===== src/rtl/mac_stream_if.sv =====
// mac_stream_if: operand/result stream bundle for mac_stream.
//   in_valid/in_ready/in_a/in_b    : operand pair channel (master -> slave)
//   out_valid/out_ready/out_data   : group result channel (slave -> master)
// master = operand source / result sink, slave = the MAC.
interface mac_stream_if #(
  parameter int IN_W  = 8,
  parameter int OUT_W = 2*IN_W+2
);
  logic             in_valid;
  logic             in_ready;
  logic [IN_W-1:0]  in_a;
  logic [IN_W-1:0]  in_b;
  logic             out_valid;
  logic             out_ready;
  logic [OUT_W-1:0] out_data;

  modport master (output in_valid, in_a, in_b, out_ready,
                  input  in_ready, out_valid, out_data);
  modport slave  (input  in_valid, in_a, in_b, out_ready,
                  output in_ready, out_valid, out_data);
endinterface


===== src/rtl/mac_stream.sv =====
// mac_stream: streaming multiply-accumulate. Sums COUNT products per group
// (signed or unsigned, mode latched on the first beat) and emits one
// registered result per group with backpressure.
// Ports:
//   clk, rst     : clock, synchronous active-high reset
//   clear        : abort partial group (pending result kept)
//   mode_signed  : 1 = two's-complement operands, sampled on first beat
//   s (slave)    : operand channel in / result channel out
//   busy         : partial group in progress
// Optional feature: define MAC_SAT_EN to saturate the result to OUT_W
// in the group's mode instead of truncating.
module mac_stream #(
  parameter int IN_W  = 8,
  parameter int COUNT = 4,
  parameter int ACC_W = 2*IN_W + $clog2(COUNT),
  parameter int OUT_W = ACC_W
) (
  input  logic          clk,
  input  logic          rst,
  input  logic          clear,
  input  logic          mode_signed,
  mac_stream_if.slave   s,
  output logic          busy
);
  localparam int CNT_W = $clog2(COUNT);
  localparam int PW    = 2*IN_W;

  logic [ACC_W-1:0]     acc, prod_ext, sum;
  logic [CNT_W-1:0]     cnt;
  logic                 mode_q, sgn, beat, last;
  logic                 out_valid_q;
  logic [OUT_W-1:0]     out_data_q, res;
  logic signed [PW-1:0] a_x, b_x, prod;

  assign s.in_ready  = !out_valid_q || s.out_ready;
  assign s.out_valid = out_valid_q;
  assign s.out_data  = out_data_q;
  assign busy        = (cnt != '0);

  assign beat = s.in_valid && s.in_ready;
  assign last = (cnt == CNT_W'(COUNT-1));
  // first beat takes the live mode; the rest of the group uses the latched one
  assign sgn  = (cnt == '0) ? mode_signed : mode_q;

  // operands extended to the product width so the multiply is exact in
  // both modes and the low PW bits are the true product
  assign a_x      = {{(PW-IN_W){sgn & s.in_a[IN_W-1]}}, s.in_a};
  assign b_x      = {{(PW-IN_W){sgn & s.in_b[IN_W-1]}}, s.in_b};
  assign prod     = a_x * b_x;
  assign prod_ext = {{(ACC_W-PW){sgn & prod[PW-1]}}, prod};
  assign sum      = acc + prod_ext;

`ifdef MAC_SAT_EN
  // in range when everything above the result field is zero (unsigned) or
  // a pure sign extension (signed); with OUT_W == ACC_W both tests always pass
  logic [ACC_W-1:0]        hi_u;
  logic signed [ACC_W-1:0] hi_s;
  assign hi_u = sum >> OUT_W;
  assign hi_s = $signed(sum) >>> (OUT_W-1);

  always_comb begin
    res = sum[OUT_W-1:0];
    if (sgn) begin
      if (!(hi_s == '0 || hi_s == '1))
        res = sum[ACC_W-1] ? {1'b1, {(OUT_W-1){1'b0}}} : {1'b0, {(OUT_W-1){1'b1}}};
    end else if (hi_u != '0) begin
      res = '1;
    end
  end
`else
  assign res = sum[OUT_W-1:0];
`endif

  always_ff @(posedge clk) begin
    if (rst) begin
      acc         <= '0;
      cnt         <= '0;
      mode_q      <= 1'b0;
      out_valid_q <= 1'b0;
      out_data_q  <= '0;
    end else begin
      if (out_valid_q && s.out_ready) out_valid_q <= 1'b0;
      if (clear) begin
        acc <= '0;
        cnt <= '0;
      end else if (beat) begin
        if (cnt == '0) mode_q <= mode_signed;
        if (last) begin
          // a load here overrides the drain above, so back-to-back results keep out_valid high
          out_data_q  <= res;
          out_valid_q <= 1'b1;
          acc         <= '0;
          cnt         <= '0;
        end else begin
          acc <= sum;
          cnt <= cnt + 1'b1;
        end
      end
    end
  end
endmodule


===== src/flat_wrapper.sv =====
// flat-port wrapper written by rule: the top's interface ports become plain ports
module mac_stream_flat 
#(
  parameter int IN_W  = 8,
  parameter int COUNT = 4,
  parameter int ACC_W = 2*IN_W + $clog2(COUNT),
  parameter int OUT_W = ACC_W
)
  (clk, rst, clear, mode_signed, busy, s_in_valid, s_in_a, s_in_b, s_out_ready, s_in_ready, s_out_valid, s_out_data);
  mac_stream_if #(.IN_W(IN_W), .OUT_W(OUT_W)) s_i ();
  input  logic clk;
  input  logic rst;
  input  logic clear;
  input  logic mode_signed;
  output logic busy;
  input wire logic [$bits(s_i.in_valid)-1:0] s_in_valid;
  input wire logic [$bits(s_i.in_a)-1:0] s_in_a;
  input wire logic [$bits(s_i.in_b)-1:0] s_in_b;
  input wire logic [$bits(s_i.out_ready)-1:0] s_out_ready;
  output wire logic [$bits(s_i.in_ready)-1:0] s_in_ready;
  output wire logic [$bits(s_i.out_valid)-1:0] s_out_valid;
  output wire logic [$bits(s_i.out_data)-1:0] s_out_data;
  assign s_i.in_valid = s_in_valid;
  assign s_i.in_a = s_in_a;
  assign s_i.in_b = s_in_b;
  assign s_i.out_ready = s_out_ready;
  assign s_in_ready = s_i.in_ready;
  assign s_out_valid = s_i.out_valid;
  assign s_out_data = s_i.out_data;
  mac_stream #(.IN_W(IN_W), .COUNT(COUNT), .ACC_W(ACC_W), .OUT_W(OUT_W)) u_core (.clk(clk), .rst(rst), .clear(clear), .mode_signed(mode_signed), .s(s_i), .busy(busy));
endmodule

===== config.mk =====
export PLATFORM = asap7
export DESIGN_NAME = mac_stream_flat
export DESIGN_NICKNAME = d
export VERILOG_FILES = /design/src/rtl/mac_stream_if.sv /design/src/rtl/mac_stream.sv /design/src/flat_wrapper.sv
export SDC_FILE = /design/constraint.sdc
export NUM_CORES = 1
export LEC_CHECK = 0
export BUFFER_PORTS_ARGS = -buffer_cell BUFx2_ASAP7_75t_R
export CAP_MARGIN = 10
export CORE_MARGIN = 1
export CORE_UTILIZATION = 56
export CORNER = BC
export CTS_CLUSTER_SIZE = 20
export DETAILED_ROUTE_END_ITERATION = 6
export GPL_TIMING_DRIVEN = 0
export PLACE_DENSITY_LB_ADDON = 0.08
export SLEW_MARGIN = 10
export SYNTH_ARGS = -nofsm -noshare
export SYNTH_HDL_FRONTEND = slang
export SYNTH_SLANG_ARGS = --single-unit

===== constraint.sdc =====
# times in ps, capacitances in fF
create_clock -name clk -period 910 [get_ports clk]
set_input_delay 273 -clock clk [delete_from_list [all_inputs] [get_ports clk]]
set_output_delay 273 -clock clk [all_outputs]
set_load 3 [all_outputs]

* After elaboration in Yosys (flattened, before gate mapping) *
Index checks and enable logic that the tools add are counted.

operators by class
  $add $sub $neg = 2
  $mul = 1
  equal/unequal tests = 1
  muxes and demuxes = 7
  bitwise operators = 4
  reduce and logical (&&, ||, !) cells = 9

operator list
  operator                                     number
  adder 18 bit                                 1
  2-to-1 mux 18 bit                            1
  multiplier 9 x 9 -> 16 bit                   1
  2-to-1 mux 1 bit                             5
  bitwise AND 1 bit                            3
  AND reduction 3 bit                          1
  adder 2 x 1 -> 2 bit, second input constant  1
  equality test 2 bit, second input constant   1
  logical AND 1 bit                            2
  logical NOT 2 bit                            1
  2-to-1 mux 2 bit                             1
  AND reduction 2 bit                          1
  nonzero test 2 bit                           1
  OR reduction 2 bit                           1
  logical NOT 1 bit                            1
  logical OR 1 bit                             1
  NOT 1 bit                                    1

storage, ports and cells
  bits in registers = 40
  input bits = 22
  output and inout port bits = 21
  logic and storage cells = 29

* Logic depth before layout (Yosys ltp) *
Gate-level depths: netlist of the first run.

  depth after elaboration = 7
  depth in mapped cells = 28
  gate-level depth less buffers = 27

* Worst setup path after synthesis of the first run *
OpenSTA, ideal clock, no wires.

  path type = input-to-reg
  from = input mode_signed
  to = register u_core.acc[16]
  setup time = 9.1 ps
  arrival time = 896.9 ps
  slack = 4.0 ps
  cell stages on the path = 26
  path buffers = 0
  cell sequence = AND3x1 AOI21x1 NOR2x1 XNOR2x2 NOR2x1 XOR2x2 FAx1 INVx1 FAx1 INVx1 FAx1 INVx1 FAx1 INVx1 FAx1 INVx1 FAx1 OA22x2 OR2x2 AOI221x1 AO31x2 OR4x1 AND3x1 OA211x2 OA211x2 AO221x2

on the way
  longest elaborated chain between the ends = 6
  elaborated cells on any way between the ends = 7
  classes of those cells = 1 x add/sub; 1 x mul; 2 x mux; 3 x bitwise

ends and longest elaborated chain
  what                                  RTL line                            source
  start, declared                       flat_wrapper.sv:14                  input logic mode_signed;
  2-to-1 mux 1 bit (*)                  mac_stream.sv:43                    assign sgn = (cnt == '0) ? mode_signed : mode_q;
  bitwise AND 1 bit (on tied branches)  mac_stream.sv:47, mac_stream.sv:48
  multiplier 9 x 9 -> 16 bit            mac_stream.sv:49                    assign prod = a_x * b_x;
  bitwise AND 1 bit                     mac_stream.sv:50                    assign prod_ext = {{(ACC_W-PW){sgn & prod[PW-1]}}, prod};
  adder 18 bit (*)                      mac_stream.sv:51                    assign sum = acc + prod_ext;
  2-to-1 mux 18 bit (*)                 mac_stream.sv:88                    if (last) begin
  end signal, assigned                  mac_stream.sv:95                    acc <= sum;
  end, declared                         mac_stream.sv:28                    logic [ACC_W-1:0] acc, prod_ext, sum;

Mark *: on every way between the ends. The rest lies on a longest branch, timed or not.
A chain may end at the register's enable or synchronous reset.

* Worst setup path in the final report of the first run *
  from = input mode_signed
  to = register u_core.acc[17]

Same word-level chain as after synthesis.

==> metrics.csv, run 1 <==
metric,value,unit
status,finished clean,
syn2layout_area_growth,8.015,%
fin_nets,820,
layout-drive-gt1-share,46.43,%
power.total,0.9439,mW
clk_latency,42,ps
synth_sequential_area_ratio,14.34,%
place_hpwl,1224,um
crit_buf_inv,4,
ys.warnings.count,1,
overflow,0,
cp.required,944,ps
netlist_area,81.31,um2
syn-num-nets,771,
die_y,14.05,um
cp_slowest_cell,FAx1,
dr_wl_m4,94,um
tightest_slew,115.5,ps
start_kind,input pin,
yosys.area.top_type,DFFHQNx1,
initial_utilization,57.10,%
m3_length,714,um
synth.top_cell.area_share,14.34,%
ys_async_sr_fraction,0,%
critPathKind,input pin to register,
wl_per_cell,1.744,um
final_antenna_net_count,0,
port_buffers,34,
critPathLaunch,mode_signed,
post-route-period-util,97.40,%
place_congestion,0.5546,
ir_drop,3.707,mV
min_path_type,register to register,
clockBufferDepth,2,
slew_violations,0,
grt_pass1_vias,5404,
crit_fanout,8,
worstSetupPathDepth,25,
syn_avg_cell_area,0.1173,um2
cts_buffers,5,
r2r_start,u_core.cnt[0]$_SDFFE_PP0P_,
drt_iter0_drc,135,
dieArea,197.4,um2
grt_max_degree,12,
syn_inst,693,
routed_wl,1449,um
max_freq,1128,MHz
leakage,65.36,nW
hold_viol,0,
synth_ff_type,DFFHQNx1,
grt_pass1_wl,2433,um
drc,0,
synth_area_leaders,"DFFHQNx1, FAx1, XNOR2x2",
cts_tree,done,
path_clk_slew,18,ps
cap_violations,0,
rr_worst_depth,25,
ys_types,43,
slew_headroom,63.91,%
critPathCaptureType,register,
via_per_inst,6.840,
diodes,0,
cts_root_buffer,BUFx4,
cts_hold_buf,0,
pin_count,43,
r2r-end,u_core.acc[17]$_SDFFE_PP0P_,
p_per_area,10750,mW/mm2
cts_resized,0,
track_usage,9.239,%
cts.sinks,40,
slowest_delay,89,ps
yosysMostFrequentCell,INVx1,
vias,5684,
die_w,14.05,um
setup_viol,0,
rows,44,
path_delay_family,adder cells,
cp_common_cell,FAx1,
timing.final.crit_period,886.3,ps
wl_m2,606,um
arrival,920,ps
h-tree-depth,2,
core,142.4,um2
synth_common_cells,"INVx1, AND2x2, XNOR2x2",
drtPass1Iterations,4,
finClkSkew,2.198,ps
crit_end,u_core.acc[17]$_SDFFE_PP0P_,
r2r_slack,206,ps
ys_ff_latch,40,
tns,0,ps
## metrics by stage
stage	cell area, um2	worst slack (ps)	util (%)	hold WS, ps	std cells
final	87.83	23.69	61.67	48.91	831
after global routing	87.83	-0.8115	61.67	50.71	831
after CTS	87.22	7.933	61.24	48.89	824
after detailed placement	86.36	-59.07	60.64	48.44	815
after global placement	86.36	-52.75	60.64	47.91	815
after floorplan	81.31	3.978	-	44.08	693
## cells in the final DEF (no fill, tap or decap), types with 4 or more instances in the layout
cell / count
OR4x1: 4
BUFx3: 12
MAJx2: 22
NOR2x1: 37
AO21x1: 23
OR3x1: 18
AND3x1: 18
BUFx4: 5
OR2x2: 22
XOR2x2: 16
AOI21x1: 5
BUFx2: 63
XNOR2x2: 57
NAND2x1: 32
OA211x2: 21
OA21x2: 22
NOR3x1: 4
OAI22x1: 8
OAI21x1: 5
DFFHQNx1: 40
AOI211x1: 6
AO221x1: 5
FAx1: 56
XNOR2x1: 4
AND4x1: 6
INVx1: 116
AND2x2: 87
## worst register-to-register path: stages (launching register included)
cell	delay (ps)
DFFHQNx1	37
BUFx3	19
AND3x1	25
AOI21x1	21
BUFx3	24
NOR2x1	11
XNOR2x2	27
NOR2x1	8
XOR2x2	29
FAx1	31
INVx1	16
FAx1	32
INVx1	15
FAx1	90
XOR2x2	43
FAx1	24
OR3x1	33
OR3x1	32
OA21x2	22
AO32x1	21
AO221x1	30
OA21x2	24
AOI21x1	19
OA22x2	27
AND4x1	21
AO221x1	15
## metal layers
| layer | up-vias | part of all wire [%] | track usage (%) |
|---|---|---|---|
| M6 | 0 | 0 | 0 |
| M5 | 0 | 2.3 | 1.521 |
| M1 | 2189 | - | - |
| M3 | 261 | 49 | 18.36 |
| M7 | - | 0 | 0 |
| M2 | 3197 | 42 | 22.94 |
| M4 | 37 | 6.5 | 2.023 |
## flip-flops by register name, summed over array words and instances, names as in the netlist
register / count
u_core.acc: 18
u_core.s.out_valid: 1
u_core.s.out_data: 18
u_core.mode_q: 1
u_core.cnt: 2
## where the power goes
group | internal, mW | switching [mW]
clock | 0.0186 | 0.0221
combinational | 0.408 | 0.405
sequential | 0.0822 | 0.00855
## worst min-delay path by stage
stage,from,slack (ps),cells after the start,to
after floorplan,u_core.s.out_data[17]$_SDFFE_PP0P_,44,2,u_core.s.out_data[17]$_SDFFE_PP0P_
after global placement,u_core.acc[14]$_SDFFE_PP0P_,48,2,u_core.acc[14]$_SDFFE_PP0P_
after detailed placement,u_core.s.out_data[17]$_SDFFE_PP0P_,48,2,u_core.s.out_data[17]$_SDFFE_PP0P_
after CTS,u_core.acc[14]$_SDFFE_PP0P_,49,2,u_core.acc[14]$_SDFFE_PP0P_
after global routing,u_core.acc[1]$_SDFFE_PP0P_,51,2,u_core.acc[1]$_SDFFE_PP0P_
final,u_core.acc[14]$_SDFFE_PP0P_,49,2,u_core.acc[14]$_SDFFE_PP0P_
## cell type report
| cell class | instances | area (um2) |
|---|---|---|
| Inverter | 116 | 5.074 |
| Buffer | 34 | 2.697 |
| Multi-Input combinational cell | 503 | 61.88 |
| Sequential cell | 40 | 11.66 |
| Timing Repair Buffer | 42 | 3.178 |
| Fill cell | 837 | 54.59 |
| Tap cell | 88 | 2.566 |
| Clock buffer | 8 | 0.7727 |
## what timing repair did
item	in CTS	in global routing
setup buffers	1	7
hold endpoints to repair	0	0
setup endpoints to repair	4	8
pin swaps	1	2
## logic make-up (layout without fill, tap and decap cells)
group	count (synthesis)	after routing	share of synthesized area, %
AOI/OAI and AO/OA	112	112	16.82
xor gates and xnor gates	77	77	15.26
adders and majority gates	78	78	17.61
buffers and inverters	150	200	9.557
DFF	40	40	14.34
and+or+nand+nor	236	236	26.41
Power figures use the tool's default switching activity.
==> inputs of run 2 (changes only) <==
--- a/config.mk
+++ b/config.mk
@@ -13,7 +13,8 @@
 export CTS_CLUSTER_SIZE = 20
 export DETAILED_ROUTE_END_ITERATION = 6
 export GPL_TIMING_DRIVEN = 0
-export PLACE_DENSITY_LB_ADDON = 0.08
+export PLACE_DENSITY = 0.77
+export RECOVER_POWER = 25
 export SLEW_MARGIN = 10
 export SYNTH_ARGS = -nofsm -noshare
 export SYNTH_HDL_FRONTEND = slang
==> run 2 against run 1 <==
Effect of this change: worst setup slack improved by 9.9 ps; clock skew rose by 0.26 ps; global-route usage fell by 0.096 points; flip-flop and latch count did not move; via count fell by 0.65%.
==> metrics.csv, run 2 (same netlist as run 1, synthesis figures left out) <==
metric,value,unit,change
max_freq,1141,MHz,+1.1%
wl_m2,556,um,-8.3%
cp_slowest_cell,FAx1,,
clkPwrFrac,6.0,%,+1.7 points
postPlaceCellArea,86.36,um2,unchanged
regArea,11.66,um2,unchanged
grt_pass1_vias,5379,,-0.46%
die_w,14.05,um,unchanged
final_cell_mix,"INVx1, AND2x2, BUFx2, XNOR2x2, FAx1",,
power.total,0.9647,mW,+2.2%
finClkSkew,2.454,ps,+0.2558 ps
clk_latency,42,ps,about the same
slowest_delay,44,ps,-45 ps
grt_pass1_wl,2417,um,-0.66%
fin_nets,817,,-0.37%
routed_wl,1418,um,-2.1%
crit_buf_inv,7,,+3
rows,44,,unchanged
initial_utilization,57.10,%,unchanged
status,finished clean,,
cts_buffers,5,,unchanged
whs,49.40,ps,+0.4919 ps
dieArea,197.4,um2,unchanged
path_delay_family,adder cells,,
fillCellCount,762,,-9.0%
path_clk_slew,19,ps,about the same
dr_wl_m4,99,um,+5.3%
crit_fanout,10,,+2
drt_iter0_drc,128,,-5.2%
slew_headroom,64.14,%,+0.23 points
cts.sinks,40,,unchanged
setup_viol,0,,unchanged
overflow,0,,unchanged
die_y,14.05,um,unchanged
hold_viol,0,,unchanged
rsz0062_at_grt,no,,
min_path_type,register to register,,
critPathCaptureType,register,,
slew_violations,0,,unchanged
tightest_slew,114.7,ps,-0.7487 ps
track_usage,9.143,%,-0.096 points
multi_input_area,61.89,um2,about the same
wl_per_cell,1.715,um,-1.7%
m3_length,737,um,+3.2%
start_kind,input pin,,
post-route-period-util,96.31,%,-1.1 points
ir_drop,3.702,mV,-0.12%
final_common_cell,INVx1,,
diodes,0,,unchanged
netSwitchingFraction,45.29,%,-0.83 points
layout-drive-gt1-share,46.28,%,-0.15 points
intPower,0.5277,mW,+3.8%
leakage,65.52,nW,+0.24%
place_hpwl,1212,um,-0.97%
cp.required,946,ps,+2 ps
p_per_area,10970,mW/mm2,+2.1%
vias,5647,,-0.65%
final_antenna_net_count,0,,unchanged
clockBufferDepth,2,,unchanged
power_switching,0.4369,mW,+0.36%
grt_max_degree,13,,+1
cts_root_buffer,BUFx4,,
h-tree-depth,2,,unchanged
cp_common_cell,FAx1,,
p_comb_share,84.6,%,-1.5 points
top_layer,M5,,
syn2layout_area_growth,8.158,%,
final_area,87.95,um2,+0.13%
critPathKind,input pin to register,,
cap_violations,0,,unchanged
pin_count,43,,unchanged
core,142.4,um2,unchanged
arrival,913,ps,-8 ps
place_congestion,0.5513,,-0.60%
cts_tree,done,,
drc,0,,unchanged
drtPass1Iterations,4,,unchanged
pwr-share-seq,9.4,%,-0.2 points
via_per_inst,6.828,,-0.17%
port_buffers,34,,unchanged
timing.final.crit_period,876.4,ps,-9.910 ps
-- run 2: timing repair --
item                                    4_1_cts  5_1_grt
pin swaps                                     1        0
setup buffers                                 2        3
resized for setup                             0        1
endpoints found under the setup margin        4        8
hold buffers                                  0        0
-- run 2: worst paths after layout --
check / startpoint / endpoint / slack [ps] / cells after the start
hold / removal: u_core.acc[14]$_SDFFE_PP0P_ / u_core.acc[14]$_SDFFE_PP0P_ / 49 / 2
hold reg to reg: u_core.acc[14]$_SDFFE_PP0P_ / u_core.acc[14]$_SDFFE_PP0P_ / 49 / 2
setup reg to reg: u_core.cnt[0]$_SDFFE_PP0P_ / u_core.acc[17]$_SDFFE_PP0P_ / 214 / 27
setup / recovery: mode_signed / u_core.acc[17]$_SDFFE_PP0P_ / 34 / 27
-- run 2: metal layers --
| layer | global-route usage, % | up-vias |
|---|---|---|
| M7 | 0 | - |
| M6 | 0 | 0 |
| M5 | 1.711 | 0 |
| M4 | 1.275 | 29 |
| M3 | 19.30 | 255 |
| M2 | 21.83 | 3178 |
| M1 | - | 2185 |
-- run 2: power by group through the flow --
stage                     combinational (mW)  clock [mW]  sequential (mW)
after detailed placement               0.803           0           0.0932
after CTS                              0.815      0.0588           0.0907
after floorplan                        0.747           0           0.0921
after global routing                   0.848      0.0606           0.0912
final                                  0.816      0.0583           0.0907
after global placement                 0.792           0           0.0931
-- run 2: layout make-up --
type / count / share of cell area (%)
plain buffers: 34 / 3.017
clock buffers: 7 / 1.343
multi-input cells: 503 / 70.37
repair buffers: 39 / 3.316
flip-flops and latches: 40 / 13.26
inverters: 116 / 5.769
well taps: 88 / 2.918
-- run 2: worst reg2reg max path, delay by kind of cell (launching register included) --
kind / cells / stage delay, ps
fa+ha+maj: 6 / 186
compound gates: 8 / 178
simple gates: 5 / 137
buf+inv: 7 / 121
flops: 1 / 38
xor+xnor: 1 / 28
-- run 2: through the flow --
stage | utilization (%) | worst slack, ps | cells | TNS (ps)
floorplan | - | 3.978 | 693 | 0
global placement | 60.64 | -49.45 | 815 | -309.4
detailed placement | 60.64 | -56.16 | 815 | -386.3
finish | 61.75 | 33.60 | 827 | 0
CTS | 61.59 | 18.09 | 824 | 0
global route | 61.75 | 4.683 | 827 | 0
==> inputs of run 3 (changes only) <==
--- a/config.mk
+++ b/config.mk
@@ -8,12 +8,12 @@
 export BUFFER_PORTS_ARGS = -buffer_cell BUFx2_ASAP7_75t_R
 export CAP_MARGIN = 10
 export CORE_MARGIN = 1
-export CORE_UTILIZATION = 56
+export CORE_UTILIZATION = 30
 export CORNER = BC
 export CTS_CLUSTER_SIZE = 20
 export DETAILED_ROUTE_END_ITERATION = 6
 export GPL_TIMING_DRIVEN = 0
-export PLACE_DENSITY = 0.77
+export PLACE_DENSITY = 0.46
 export RECOVER_POWER = 25
 export SLEW_MARGIN = 10
 export SYNTH_ARGS = -nofsm -noshare
==> run 3 against run 2 <==
Effect of this change: combinational power about the same; sequential power hardly changed; first-iteration DRC count up 2.3%; clock power down 29%; core utilization fell by 29 points; worst setup slack improved by 1.0 ps; via count down 1.7%; critical path type unchanged; critical endpoint unchanged.
==> metrics.csv, run 3 (same netlist as run 1, synthesis figures left out) <==
metric,value,unit,change
postPlaceCellArea,87.29,um2,+1.1%
critPathKind,input pin to register,,
ir_drop,3.939,mV,+6.4%
max_freq,1142,MHz,+0.12%
intPower,0.5073,mW,-3.9%
initial_utilization,30.58,%,-27 points
p_comb_share,86.0,%,+1.4 points
core,265.9,um2,+87%
cts_buffers,5,,unchanged
via_per_inst,6.464,,-5.3%
fin_nets,816,,-0.12%
final_antenna_net_count,0,,unchanged
tightest_slew,112.8,ps,-1.922 ps
vias,5553,,-1.7%
syn2layout_area_growth,8.696,%,
slew_violations,0,,unchanged
grt_max_degree,12,,-1
place_hpwl,1357,um,+12%
p_per_area,10710,mW/mm2,-2.4%
drtPass1Iterations,3,,-1
post-route-period-util,96.20,%,-0.11 points
final_common_cell,INVx1,,
pin_count,43,,unchanged
layout-drive-gt1-share,46.28,%,unchanged
slowest_delay,88,ps,+44 ps
dieArea,340.9,um2,+73%
netSwitchingFraction,46.38,%,+1.1 points
drt_iter0_drc,131,,+2.3%
overflow,0,,unchanged
cts_hold_buf,0,,unchanged
clkPwrFrac,4.4,%,-1.6 points
diodes,0,,unchanged
crit_fanout,7,,-3
power.total,0.9462,mW,-1.9%
grt_pass1_wl,2603,um,+7.7%
fillCellCount,1297,,+70%
place_congestion,0.5361,,-2.8%
drc,0,,unchanged
cts.sinks,40,,unchanged
cts_root_buffer,BUFx4,,
r2r_slack,215,ps,about the same
final_area,88.38,um2,+0.50%
fin_ws,34.62,ps,+1.018 ps
h-tree-depth,2,,unchanged
grt_pass1_vias,5264,,-2.1%
dpl.cell_count,847,,+3.9%
routed_wl,1595,um,+12%
min_path_type,register to register,,
rows,60,,+36%
cp_common_cell,FAx1,,
path_clk_slew,18,ps,about the same
pwr-share-seq,9.6,%,+0.2 points
start_kind,input pin,,
arrival,910,ps,-3 ps
die_w,18.46,um,+31%
rsz0062_at_grt,no,,
clockBufferDepth,2,,unchanged
timing.final.crit_period,875.4,ps,-1.018 ps
final_cell_mix,"INVx1, AND2x2, BUFx2, XNOR2x2, FAx1",,
port_buffers,34,,unchanged
finClkSkew,2.424,ps,-0.02964 ps
pre_cts_ws,-70.20,ps,-14.04 ps
die_y,18.46,um,+31%
power_switching,0.4388,mW,+0.44%
critPathCaptureType,register,,
slew_headroom,64.74,%,+0.60 points
status,finished clean,,
hold_viol,0,,unchanged
leakage,64.99,nW,-0.82%
cap_violations,0,,unchanged
setup_viol,0,,unchanged
track_usage,5.732,%,-3.4 points
cp_slowest_cell,FAx1,,
cts_tree,done,,
final_cells,859,,+3.9%
wl_per_cell,1.857,um,+8.3%
clk_latency,43,ps,about the same
cp.required,944,ps,-2 ps
-- run 3: cell types whose count changed in the layout (fill, tap and decap cells not counted) --
cell	change
BUFx12	-1
BUFx4f	+1
BUFx24	-1
BUFx3	-1
BUFx2	+2
-- run 3: final timing paths --
path,cells after the start,end,startpoint
min,2,u_core.s.out_data[0]$_SDFFE_PP0P_,u_core.s.out_data[0]$_SDFFE_PP0P_
min reg2reg,2,u_core.s.out_data[0]$_SDFFE_PP0P_,u_core.s.out_data[0]$_SDFFE_PP0P_
max,25,u_core.acc[17]$_SDFFE_PP0P_,mode_signed
max reg2reg,25,u_core.acc[17]$_SDFFE_PP0P_,u_core.cnt[0]$_SDFFE_PP0P_
-- run 3: layer usage --
metal  wire length, um  vias up  global-route usage (%)  part of all wire, %
M1                   -     2183                       -                    -
M2                 721     3155                   14.70                   45
M3                 765      190                   11.18                   48
M4                  85       25                   1.049                  5.3
M5                  23        0                  0.9424                  1.4
M6                   0        0                       0                    0
M7                   0        -                       0                    0
-- run 3: critical path: cells and delay by family --
kind,cells,cell delay [ps]
adders and majority gates,4,171
AOI/OAI and AO/OA,8,168
and+or+nand+nor,6,129
xor gates and xnor gates,3,97
buffers and inverters,4,64
-- run 3: cell type report --
cell class / instances / area [um2] / area share [%]
plain buffers: 34 / 2.654 / 3.002
repair buffers: 38 / 2.829 / 3.200
clock buffers: 8 / 0.7727 / 0.8743
inverters: 116 / 5.074 / 5.741
flip-flops and latches: 40 / 11.66 / 13.20
well taps: 120 / 3.499 / 3.959
multi-input cells: 503 / 61.89 / 70.03
-- run 3: power by group through the flow --
stage	registers (mW)	clock network, mW	logic [mW]
global route	0.0914	0.0437	0.854
CTS	0.0908	0.0418	0.816
finish	0.0908	0.0415	0.814
floorplan	0.0921	0	0.747
detailed placement	0.0932	0	0.810
global placement	0.0933	0	0.805
-- run 3: stage by stage --
stage,hold slack (ps),TNS (ps),util (%)
final,49.07,0,33.23
after global routing,49.90,0,33.23
after CTS,48.87,0,33.15
after detailed placement,48.44,-553.6,32.82
after global placement,48.18,-509.9,32.82
after floorplan,44.08,0,-
-- run 3: what timing repair did --
item	4_1_cts	5_1_grt
setup endpoints to repair	5	8
gates cloned	0	0
endpoints found under the hold margin	0	0
pin swaps	1	2
resized for setup	0	1
setup buffers	1	3
